<file path="config.mk">
export PLATFORM = asap7
export DESIGN_NAME = fpga_host_nbf_sipo
export DESIGN_NICKNAME = d
export VERILOG_FILES = /design/src/rtl/fpga_host_nbf_sipo_pkg.sv /design/src/rtl/fpga_host_nbf_sipo.sv
export SDC_FILE = /design/constraint.sdc
export NUM_CORES = 1
export LEC_CHECK = 0
export ABC_AREA = 1
export BUFFER_PORTS_ARGS = -buffer_cell BUFx2_ASAP7_75t_R
export CORE_MARGIN = 2.5
export CORE_UTILIZATION = 35
export CORNER = BC
export DETAILED_ROUTE_END_ITERATION = 8
export HOLD_SLACK_MARGIN = 15.0
export PLACE_DENSITY = 0.63
export SLEW_MARGIN = 20
export SYNTH_ARGS = -nofsm -noshare
export SYNTH_HDL_FRONTEND = slang
export SYNTH_SLANG_ARGS = --single-unit
</file>
<file path="constraint.sdc">
# times in ps, capacitances in fF
create_clock -name clk_i -period 818 [get_ports clk_i]
set_input_delay 122.7 -clock clk_i [delete_from_list [all_inputs] [get_ports clk_i]]
set_output_delay 122.7 -clock clk_i [all_outputs]
set_load 5 [all_outputs]
</file>
<file path="src/rtl/fpga_host_nbf_sipo_pkg.sv">
// Shared types for the UART-to-NBF serial-in/parallel-out assembler.
package fpga_host_nbf_sipo_pkg;

  localparam int unsigned NBF_OPCODE_W = 8;
  localparam int unsigned NBF_ADDR_W   = 40;
  localparam int unsigned NBF_DATA_W   = 64;
  localparam int unsigned NBF_W        = NBF_OPCODE_W + NBF_ADDR_W + NBF_DATA_W;

  // Host NBF packet at the default field widths; opcode occupies the low byte.
  typedef struct packed {
    logic [NBF_DATA_W-1:0]   data;
    logic [NBF_ADDR_W-1:0]   addr;
    logic [NBF_OPCODE_W-1:0] opcode;
  } bp_fpga_host_nbf_s;

  typedef enum logic [1:0] {
    e_idle = 2'd0,
    e_fill = 2'd1,
    e_full = 2'd2
  } sipo_state_e;

endpackage

</file>
<file path="src/rtl/fpga_host_nbf_sipo.sv">
// Assembles LSB-first UART bytes into whole NBF packets; stalled or corrupted
// partial packets are discarded so the stream resynchronises on a packet boundary.
module fpga_host_nbf_sipo
  import fpga_host_nbf_sipo_pkg::*;
#(
  parameter int unsigned nbf_addr_width_p = 40,
  parameter int unsigned nbf_data_width_p = 64,
  parameter int unsigned uart_data_bits_p = 8,
  parameter int unsigned timeout_clks_p   = 262144
) (
  input  logic                                          clk_i,
  input  logic                                          reset_i,
  input  logic                                          rx_v_i,
  input  logic [uart_data_bits_p-1:0]                   rx_i,
  input  logic                                          rx_error_i,
  output logic                                          nbf_v_o,
  output logic [8+nbf_addr_width_p+nbf_data_width_p-1:0] nbf_o,
  input  logic                                          nbf_ready_and_i,
  output logic                                          error_o
);

  localparam int unsigned NbfWidth = 8 + nbf_addr_width_p + nbf_data_width_p;
  localparam int unsigned NbfBytes = NbfWidth / uart_data_bits_p;
  localparam int unsigned CntW     = (NbfBytes > 1) ? $clog2(NbfBytes) : 1;
  localparam int unsigned TmrW     = (timeout_clks_p > 1) ? $clog2(timeout_clks_p) : 1;
  localparam int unsigned Ub       = uart_data_bits_p;

  localparam logic [CntW-1:0] LastLane = CntW'(NbfBytes - 1);
  localparam logic [TmrW-1:0] TmrLimit = TmrW'(timeout_clks_p - 1);

  sipo_state_e          state_q, state_d;
  logic [CntW-1:0]      count_q, count_d;
  logic [TmrW-1:0]      tmr_q, tmr_d;
  logic [NbfWidth-1:0]  pkt_q, pkt_d;
  logic                 v_q, v_d;
  logic                 err_q, err_d;
  logic                 lane_we;
  logic [CntW-1:0]      lane_sel;

  // State register and registered outputs.
  always_ff @(posedge clk_i or posedge reset_i) begin
    if (reset_i) begin
      state_q <= e_idle;
      count_q <= '0;
      tmr_q   <= '0;
      pkt_q   <= '0;
      v_q     <= 1'b0;
      err_q   <= 1'b0;
    end else begin
      state_q <= state_d;
      count_q <= count_d;
      tmr_q   <= tmr_d;
      pkt_q   <= pkt_d;
      v_q     <= v_d;
      err_q   <= err_d;
    end
  end

  // Next-state, lane select, idle timer and error pulse.
  always_comb begin
    state_d  = state_q;
    count_d  = count_q;
    tmr_d    = tmr_q;
    err_d    = 1'b0;
    lane_we  = 1'b0;
    lane_sel = count_q;

    unique case (state_q)
      e_idle: begin
        count_d = '0;
        tmr_d   = '0;
        if (rx_error_i) begin
          err_d = 1'b1;
        end else if (rx_v_i) begin
          lane_we  = 1'b1;
          lane_sel = '0;
          count_d  = CntW'(1);
          state_d  = e_fill;
        end
      end

      e_fill: begin
        if (rx_error_i) begin
          err_d   = 1'b1;
          count_d = '0;
          tmr_d   = '0;
          state_d = e_idle;
        end else if (rx_v_i) begin
          lane_we = 1'b1;
          tmr_d   = '0;
          if (count_q == LastLane) begin
            count_d = '0;
            state_d = e_full;
          end else begin
            count_d = count_q + CntW'(1);
          end
        end else if (tmr_q == TmrLimit) begin
          // Sender went quiet mid-packet: drop the partial packet.
          err_d   = 1'b1;
          count_d = '0;
          tmr_d   = '0;
          state_d = e_idle;
        end else begin
          tmr_d = tmr_q + TmrW'(1);
        end
      end

      e_full: begin
        tmr_d   = '0;
        count_d = '0;
        if (nbf_ready_and_i) begin
          state_d = e_idle;
          if (rx_error_i) begin
            err_d = 1'b1;
          end else if (rx_v_i) begin
            // Byte arriving on the transfer edge starts the next packet.
            lane_we  = 1'b1;
            lane_sel = '0;
            count_d  = CntW'(1);
            state_d  = e_fill;
          end
        end else if (rx_v_i || rx_error_i) begin
          err_d = 1'b1;
        end
      end

      default: begin
        count_d = '0;
        tmr_d   = '0;
        state_d = e_idle;
      end
    endcase

    v_d = (state_d == e_full);
  end

  // Byte-lane write into the packet register; unwritten lanes keep stale data.
  always_comb begin
    pkt_d = pkt_q;
    for (int unsigned i = 0; i < NbfBytes; i++) begin
      if (lane_we && (lane_sel == CntW'(i))) begin
        pkt_d[i*Ub +: Ub] = rx_i;
      end
    end
  end

  assign nbf_v_o = v_q;
  assign nbf_o   = pkt_q;
  assign error_o = err_q;

endmodule

</file>
==> results.py, run 1 <==
metrics = {
    "clock_tree": {
        "numCtsBuffers": 17,
        "cts_hold_buf": 0,
        "cts_setup_buffers": 0,
        "htreeDepth": 4,
        "clk_pin_slew_ps": 13,
        "cts-resized-gates": 0,
        "cts_max_path_buffers": 2,
        "cts-root-buf": "BUFx4",
        "clock_sinks": 137,
        "clk_latency_ps": 63,
        "cts_tree": "built",
    },
    "worst_setup_path": {
        "critPathArrivalTime_ps": 162,
        "required_ps": 695,
        "start_kind": "register",
        "path_class": "register to primary output",
        "critPathMaxFanout": 4,
        "endpoint_kind": "primary output",
    },
    "cells_and_area": {
        "n_antenna_cell": 0,
        "area_growth_pct": 21.7,
        "layout.nets": 953,
        "drive_above_1_share": 0.234,
        "final_cell_area_sq_um": 123,
        "post-route-util": 0.435,
    },
    "floorplanning": {
        "core_region_area_sq_um": 284,
        "die_h_um": 22.0,
        "fp.dieW_um": 22.0,
        "rows": 62,
        "initial_utilization": 0.357,
        "die-area_sq_um": 485,
        "pin_count": 127,
    },
    "global_route": {
        "grt_pass1_wl_mm": 3.45,
        "grtUsageTotal": 0.0576,
        "grt_max_degree": 48,
        "grt_pass1_vias": 5811,
        "grt_overflow": 0,
    },
    "detailed_routing": {
        "highest_layer": "M5",
        "via_count": 6452,
        "dr_wl_m4_um": 244,
        "drt_first_pass_iters": 4,
        "viasPerCell": 5.99,
        "drt_iter0_drc": 150,
        "drtAntennaViolNets": 0,
        "drc_errors": 0,
        "wl_m3_mm": 1.03,
        "finalWirelength_mm": 2.27,
        "wl_per_cell_um": 2.10,
        "wl_m2_um": 912,
    },
    "placed_design": {
        "pre_cts_slack_ps": 491,
        "placed_area_sq_um": 118,
        "portBuffers": 126,
        "routabilityCongestion": 0.521,
        "dp_hpwl_mm": 1.67,
    },
    "power_and_ir_drop": {
        "intPower_uw": 379,
        "p_total_uw": 606,
        "powerDensity_nw_per_um2": 4910,
        "clkPwrFrac": 0.425,
        "comb_power_share": 0.232,
        "vdd_ir_drop_max_mv": 1.31,
        "p_sw_frac": 0.374,
        "netSwitchingPower_uw": 226,
        "power_frac_seq": 0.343,
        "power_leakage_uw": 0.0588,
    },
    "yosys": {
        "ys_ff_latch": 137,
        "seq_area_frac_synth": 0.512,
        "syn_avg_cell_area_sq_um": 0.148,
        "syn_inst": 685,
        "yosysWarnings": 1,
        "netlist_area_sq_um": 101,
        "yosysUniqueCellTypes": 29,
    },
    "sta": {
        "timing.fmax_ghz": 3.52,
        "worst_slew_pin_slew_ps": 140,
        "setup_ws_ps": 534,
        "fin_crit_sh": 0.348,
        "slew_violations": 0,
        "tns_ps": 0,
        "fin_crit_ps": 284,
        "hold_viol_final": 0,
        "fin_skew_ps": 3.89,
        "setup_viol": 0,
        "maxSlewHeadroom": 0.562,
        "grt_setup_unrepaired": "no",
    },
    "outcome": {
        "status": "finished, final reports clean",
    },
    "flow_run": {
        "maxCapViolations": 0,
    },
    "min_path": {
        "hold_path.class": "register to register",
    },
}
-- worst max-delay path: stages, from the launching register on --
cell and delay [ps]:
DFFASRHQNx1 51, INVx1 22, BUFx2 25
-- area by class of cell --
class	instances	area [sq um]
well taps	124	3.62
inverters	151	6.69
clock inverters	13	2.16
repair buffers	129	9.91
multi-input cells	367	39.4
flip-flops and latches	137	51.9
tie cells	137	5.99
fillers	1468	160
clock buffers	19	3.67
-- sequential cells by signal, summed over array words and instances, names as in the netlist --
| register | flops |
|---|---|
| nbf_o | 112 |
| count_q | 4 |
| error_o | 1 |
| tmr_q | 18 |
| state_q | 2 |
-- power groups by stage --
| stage | logic, uW | registers (uW) | clock network, uW |
|---|---|---|---|
| detailed placement | 142 | 212 | 0 |
| global route | 149 | 209 | 270 |
| CTS | 143 | 208 | 261 |
| floorplan | 109 | 210 | 0 |
| global placement | 141 | 212 | 0 |
| finish | 140 | 208 | 258 |
-- path summary, 6_finish.rpt --
kind	startpoint	to	slack, ps	cells past startpoint
min	count_q[1]$_DFFE_PP0P_	count_q[1]$_DFFE_PP0P_	43	1
max	state_q[1]$_DFF_PP0_	nbf_v_o	534	2
min in group asynchronous	reset_i	nbf_o[30]$_DFFE_PP0P_	70	2
min reg2reg	count_q[1]$_DFFE_PP0P_	count_q[1]$_DFFE_PP0P_	43	1
max in group asynchronous	reset_i	nbf_o[71]$_DFFE_PP0P_	670	3
max reg2reg	state_q[0]$_DFF_PP0_	nbf_o[40]$_DFFE_PP0P_	557	6
-- kinds of logic (layout without fill, tap and decap cells) --
logic type,count (synthesis),in the layout,share of synthesized area
AOI/OAI and AO/OA,161,161,0.175
xor gates and xnor gates,3,3,0.00475
and+or+nand+nor,203,203,0.209
other,1,137,0.000432
DFF,137,137,0.512
buffers and inverters,180,312,0.0984
-- Yosys cell counts (all sizes together) --
cell | n | area (sq um)
INV | 151 | 6.66
DFFASRHQN | 137 | 51.9
OAI21 | 97 | 11.3
NAND2 | 89 | 8.49
NOR2 | 62 | 5.54
BUF | 29 | 3.31
OA21 | 26 | 2.65
AO21 | 25 | 2.19
AND3 | 16 | 1.40
NOR3 | 13 | 2.08
AOI21 | 11 | 1.28
NAND3 | 11 | 2.55
AND2 | 8 | 0.758
AND4 | 4 | 0.408
XOR2 | 2 | 0.321
AOI22 | 1 | 0.146
OA211 | 1 | 0.117
TIEHI | 1 | 0.0437
XNOR2 | 1 | 0.160
-- routing by layer --
metal | global-route usage | vias to the layer above
M5 | 0.0181 | 0
M6 | 0 | 0
M2 | 0.130 | 3604
M1 | - | 2463
M4 | 0.0290 | 78
M3 | 0.106 | 307
M7 | 0 | -
-- metrics by stage --
stage / instances / hold slack (ps)
after floorplan: 821 / 41.0
after global placement: 1043 / 43.1
after detailed placement: 1045 / 43.2
after CTS: 1077 / 43.5
after global routing: 1077 / 45.3
final: 1077 / 43.4
-- layout by cell type, fill, tap and decap left out, drive strengths merged --
cell,Yosys,final
AND4,4,4
NOR2,62,62
AND3,16,16
XNOR2,1,1
OA21,26,26
TIEHI,1,137
INV,151,160
CKINVDC,0,4
NAND2,89,89
AO21,25,25
XOR2,2,2
AND2,8,8
AOI22,1,1
BUF,29,148
OAI21,97,97
NOR3,13,13
DFFASRHQN,137,137
NAND3,11,11
OA211,1,1
AOI21,11,11
No activity file was read; power rests on OpenSTA's default activity.
==> run 2: changes to the inputs <==
--- a/config.mk
+++ b/config.mk
@@ -12,7 +12,7 @@
 export CORNER = BC
 export DETAILED_ROUTE_END_ITERATION = 8
 export HOLD_SLACK_MARGIN = 15.0
-export PLACE_DENSITY = 0.63
+export PLACE_DENSITY = 0.65
 export SLEW_MARGIN = 20
 export SYNTH_ARGS = -nofsm -noshare
 export SYNTH_HDL_FRONTEND = slang
==> constraint.sdc (replaced) <==
# times in ps, capacitances in fF
create_clock -name clk_i -period 250 [get_ports clk_i]
set_input_delay 37.5 -clock clk_i [delete_from_list [all_inputs] [get_ports clk_i]]
set_output_delay 37.5 -clock clk_i [all_outputs]
set_load 5 [all_outputs]
==> run 2 against run 1 <==
Effect of this change:
- first-iteration DRC count fell by 45%
- total power rose to 3.3 times the previous value
- clock power rose to 3.2 times the previous value
- highest routed layer unchanged
- count of clock-buffer cells in the layout fell by 1
- largest cell class unchanged
==> results.py, run 2 (synthesis gave the netlist of run 1 again) <==
metrics = {
    "outcome": {
        "status": "finished, final reports clean",
    },
    "global_route": {
        "grtUsageTotal": 0.0603,
        "grt_pass1_vias": 6100,
        "grt_overflow": 0,
        "grt_max_degree": 42,
        "grt_pass1_wl_mm": 3.60,
    },
    "detailed_routing": {
        "drtAntennaViolNets": 0,
        "finalWirelength_mm": 2.37,
        "via_count": 6769,
        "drc_errors": 0,
        "drt_iter0_drc": 82,
        "drt_first_pass_iters": 4,
        "wl_per_cell_um": 2.11,
        "viasPerCell": 6.03,
    },
    "clock_tree": {
        "cts_max_path_buffers": 2,
        "htreeDepth": 4,
        "numCtsBuffers": 17,
        "cts-resized-gates": 0,
        "clk_latency_ps": 65,
        "cts-root-buf": "BUFx4",
        "clock_sinks": 137,
        "cts_tree": "built",
        "clk_pin_slew_ps": 13,
    },
    "worst_setup_path": {
        "crit_end": "nbf_o[76]$_DFFE_PP0P_",
        "required_ps": 305,
        "r2r_setup_slack_ps": 21,
        "endpoint_kind": "register",
        "start_kind": "register",
        "critPathArrivalTime_ps": 285,
        "rr_worst_depth": 6,
        "critPathMaxFanout": 16,
        "r2r-start": "state_q[0]$_DFF_PP0_",
        "r2r_end": "nbf_o[76]$_DFFE_PP0P_",
        "setup.worst_path.start": "state_q[0]$_DFF_PP0_",
        "path_class": "register to register",
    },
    "floorplanning": {
        "rows": 62,
        "die-area_sq_um": 485,
        "initial_utilization": 0.357,
        "die_h_um": 22.0,
        "fp.dieW_um": 22.0,
        "core_region_area_sq_um": 284,
        "pin_count": 127,
    },
    "sta": {
        "hold_viol_final": 0,
        "timing.fmax_ghz": 4.36,
        "tns_ps": 0,
        "fin_skew_ps": 6.51,
        "whs_ps": 17.6,
        "fin_crit_sh": 0.917,
        "grt_setup_unrepaired": "no",
        "fin_crit_ps": 229,
        "maxSlewHeadroom": 0.530,
        "worst_slew_pin_slew_ps": 150,
        "setup_viol": 0,
        "slew_violations": 0,
    },
    "flow_run": {
        "maxCapViolations": 0,
    },
    "cells_and_area": {
        "fillers": 1547,
        "layout.nets": 998,
        "final_common_cell": "BUFx2",
        "final_cell_mix": "156 x BUFx2, 147 x INVx1, 137 x DFFASRHQNx1, 137 x TIEHIx1, 97 x OAI21x1",
        "drive_above_1_share": 0.269,
        "area_growth_pct": 24.4,
        "largest_reg_flops": 112,
        "n_antenna_cell": 0,
    },
    "placed_design": {
        "routabilityCongestion": 0.529,
        "dp_hpwl_mm": 1.73,
        "portBuffers": 126,
    },
    "power_and_ir_drop": {
        "power_leakage_uw": 0.0616,
        "vdd_ir_drop_max_mv": 6.02,
        "powerDensity_nw_per_um2": 15700,
        "p_total_uw": 1980,
    },
    "min_path": {
        "hold_path.class": "input pin to register",
    },
}
-- run 2: critical path, stage by stage, from the launching register on --
cell and delay (ps):
DFFASRHQNx1 57, AOI21x1 22, NOR2x2 20, AOI21x1 41, NAND3x2 42, NAND2x1 22, OAI21x1 10
-- run 2: layout make-up --
type,instances,area (sq um),area share
Clock buffer,18,3.54,0.0281
Clock inverter,14,1.76,0.0140
Inverter,151,6.69,0.0531
Multi-Input combinational cell,367,39.4,0.313
Sequential cell,137,51.9,0.412
Tap cell,124,3.62,0.0287
Tie cell,137,5.99,0.0475
Timing Repair Buffer,174,13.1,0.104
-- run 2: repair_timing --
action,CTS,global route
hold buffers,28,2
setup buffers,0,0
hold endpoints to repair,57,2
-- run 2: report_power, final --
group	internal (uW)	total (uW)	switching (uW)	leakage (uW)
clock	434	825	390	0.00441
sequential	644	675	31.3	0.0145
combinational	159	481	322	0.0427
total	1240	1980	743	0.0616
-- run 2: per-stage QoR --
stage	cell area [sq um]	utilization	setup WS, ps	instances
global route	126	0.444	8.58	1122
global placement	119	0.418	18.9	1060
finish	126	0.444	20.7	1122
CTS	126	0.444	19.6	1120
detailed placement	119	0.418	16.7	1060
floorplan	107	-	36.2	821
-- run 2: worst min path at each step --
stage | cells after the start | to | startpoint | slack [ps]
after CTS | 4 | nbf_o[23]$_DFFE_PP0P_ | rx_i[7] | 15
final | 4 | nbf_o[18]$_DFFE_PP0P_ | rx_i[2] | 18
after global placement | 1 | count_q[1]$_DFFE_PP0P_ | count_q[1]$_DFFE_PP0P_ | 43
after detailed placement | 1 | count_q[1]$_DFFE_PP0P_ | count_q[1]$_DFFE_PP0P_ | 44
after global routing | 4 | nbf_o[16]$_DFFE_PP0P_ | rx_i[0] | 15
after floorplan | 2 | error_o$_DFF_PP0_ | rx_v_i | 37
-- run 2: per-layer routing --
| layer | track usage | share of wire | wire [um] | up-vias |
|---|---|---|---|---|
| M6 | 0 | 0 | 0 | 0 |
| M5 | 0.0136 | 0.026 | 61 | 0 |
| M4 | 0.0289 | 0.10 | 241 | 72 |
| M1 | - | - | - | 2554 |
| M2 | 0.135 | 0.40 | 935 | 3813 |
| M7 | 0 | 0 | 0 | - |
| M3 | 0.117 | 0.48 | 1130 | 330 |
==> run 3: changes to the inputs <==
--- a/config.mk
+++ b/config.mk
@@ -10,6 +10,7 @@
 export CORE_MARGIN = 2.5
 export CORE_UTILIZATION = 35
 export CORNER = BC
+export CTS_BUF_LIST = BUFx2_ASAP7_75t_R BUFx4_ASAP7_75t_R BUFx8_ASAP7_75t_R
 export DETAILED_ROUTE_END_ITERATION = 8
 export HOLD_SLACK_MARGIN = 15.0
 export PLACE_DENSITY = 0.65
==> run 3 against run 2 <==
Effect of this change:
- total power shrank 4.8%
- maximum frequency shrank 0.71%
- cell area shrank 0.66%
- die area is the same
==> results.py, run 3 (synthesis gave the netlist of run 1 again) <==
metrics = {
    "cells_and_area": {
        "n_antenna_cell": 0,
        "largest_reg_flops": 112,
        "final_common_cell": "BUFx2",
        "final_cell_mix": "151 x BUFx2, 147 x INVx1, 137 x DFFASRHQNx1, 137 x TIEHIx1, 97 x OAI21x1",
        "layout.nets": 993,
        "area_growth_pct": 23.6,
        "final_cell_area_sq_um": 125,
        "drive_above_1_share": 0.265,
    },
    "detailed_routing": {
        "wl_m2_um": 942,
        "viasPerCell": 6.07,
        "drt_first_pass_iters": 4,
        "drtAntennaViolNets": 0,
        "wl_per_cell_um": 2.11,
        "drc_errors": 0,
        "drt_iter0_drc": 101,
        "dr_wl_m4_um": 233,
        "via_count": 6776,
        "wl_m3_mm": 1.11,
        "finalWirelength_mm": 2.36,
    },
    "min_path": {
        "hold_path.class": "input pin to register",
        "holdCritStartpoint": "rx_error_i",
    },
    "power_and_ir_drop": {
        "netSwitchingPower_uw": 728,
        "power_frac_seq": 0.358,
        "intPower_uw": 1160,
        "powerDensity_nw_per_um2": 15100,
        "clkPwrFrac": 0.388,
        "p_sw_frac": 0.386,
        "vdd_ir_drop_max_mv": 4.98,
        "comb_power_share": 0.254,
        "p_total_uw": 1890,
        "power_leakage_uw": 0.0607,
    },
    "floorplanning": {
        "rows": 62,
        "initial_utilization": 0.357,
        "die_h_um": 22.0,
        "fp.dieW_um": 22.0,
        "pin_count": 127,
        "core_region_area_sq_um": 284,
        "die-area_sq_um": 485,
    },
    "global_route": {
        "grt_pass1_vias": 6077,
        "grtUsageTotal": 0.0602,
        "grt_overflow": 0,
        "grt_max_degree": 43,
        "grt_pass1_wl_mm": 3.60,
    },
    "clock_tree": {
        "numCtsBuffers": 17,
        "cts_hold_buf": 24,
        "htreeDepth": 4,
        "cts_setup_buffers": 0,
        "clk_latency_ps": 60,
        "cts_max_path_buffers": 2,
        "cts-resized-gates": 0,
        "cts_tree": "built",
        "clock_sinks": 137,
        "clk_pin_slew_ps": 15,
        "cts-root-buf": "BUFx4",
    },
    "sta": {
        "setup_viol": 0,
        "fin_crit_sh": 0.924,
        "worst_slew_pin_slew_ps": 155,
        "fin_skew_ps": 5.59,
        "maxSlewHeadroom": 0.517,
        "fin_crit_ps": 231,
        "hold_viol_final": 0,
        "tns_ps": 0,
        "setup_ws_ps": 19.1,
        "timing.fmax_ghz": 4.33,
        "whs_ps": 18.1,
        "grt_setup_unrepaired": "no",
        "slew_violations": 0,
    },
    "worst_setup_path": {
        "start_kind": "register",
        "critPathMaxFanout": 16,
        "endpoint_kind": "register",
        "r2r-start": "state_q[0]$_DFF_PP0_",
        "setup.worst_path.start": "state_q[0]$_DFF_PP0_",
        "critical_path.most_common_cell": "AOI21x1",
        "required_ps": 301,
        "cpMaxStageDelayCell": "DFFASRHQNx1",
        "critPathArrivalTime_ps": 282,
        "cpPeakStageDelay_ps": 58,
        "path_class": "register to register",
        "crit_path_cell_trace": "AOI21x1 -> NOR2x2 -> AOI21x1 -> NAND3x2 -> NAND2x1 -> OAI21x1",
    },
    "placed_design": {
        "dp_hpwl_mm": 1.73,
        "pre_cts_slack_ps": 16.7,
        "routabilityCongestion": 0.529,
        "portBuffers": 126,
        "placed_area_sq_um": 119,
    },
    "flow_run": {
        "maxCapViolations": 0,
    },
    "outcome": {
        "status": "finished, final reports clean",
    },
}
run 3: layout make-up:
type | instances | area (sq um)
fill | 1553 | 159
sequential | 137 | 51.9
multi-input combinational | 367 | 39.4
timing repair buffer | 169 | 12.8
inverter | 151 | 6.69
tie | 137 | 5.99
tap | 124 | 3.62
clock buffer | 18 | 3.08
clock inverter | 14 | 1.76
run 3: path summary, 6_finish.rpt:
kind                                          endpoint  slack, ps  cells past startpoint
worst max-delay path             nbf_o[76]$_DFFE_PP0P_         19                      6
worst min-delay path              state_q[0]$_DFF_PP0_         18                      5
worst max register to register   nbf_o[76]$_DFFE_PP0P_         19                      6
worst min register to register  count_q[1]$_DFFE_PP0P_         44                      1
max in group asynchronous        nbf_o[61]$_DFFE_PP0P_        118                      6
min in group asynchronous        nbf_o[80]$_DFFE_PP0P_         20                      5
run 3: worst max-delay path, delay by kind of cell, from the launching register on:
kind / cells / cell delay [ps]
simple gates: 3 / 84
compound gates: 3 / 74
flops: 1 / 58
run 3: through the flow:
| step | util | cells |
|---|---|---|
| after CTS | 0.441 | 1116 |
| after global routing | 0.441 | 1117 |
| after global placement | 0.418 | 1060 |
| final | 0.441 | 1117 |
| after detailed placement | 0.418 | 1060 |
| after floorplan | - | 821 |
run 3: power groups by stage:
stage	clock network (uW)	logic [uW]	registers (uW)
after floorplan	0	358	685
after global placement	0	473	688
after detailed placement	0	475	690
after CTS	742	486	676
after global routing	767	507	678
final	732	479	675
run 3: per-layer routing:
layer | vias to the layer above | part of all wire | GRT usage
M7 | - | 0 | 0
M6 | 0 | 0 | 0
M5 | 0 | 0.028 | 0.0140
M4 | 79 | 0.099 | 0.0291
M3 | 329 | 0.47 | 0.116
M2 | 3824 | 0.40 | 0.135
M1 | 2544 | - | -
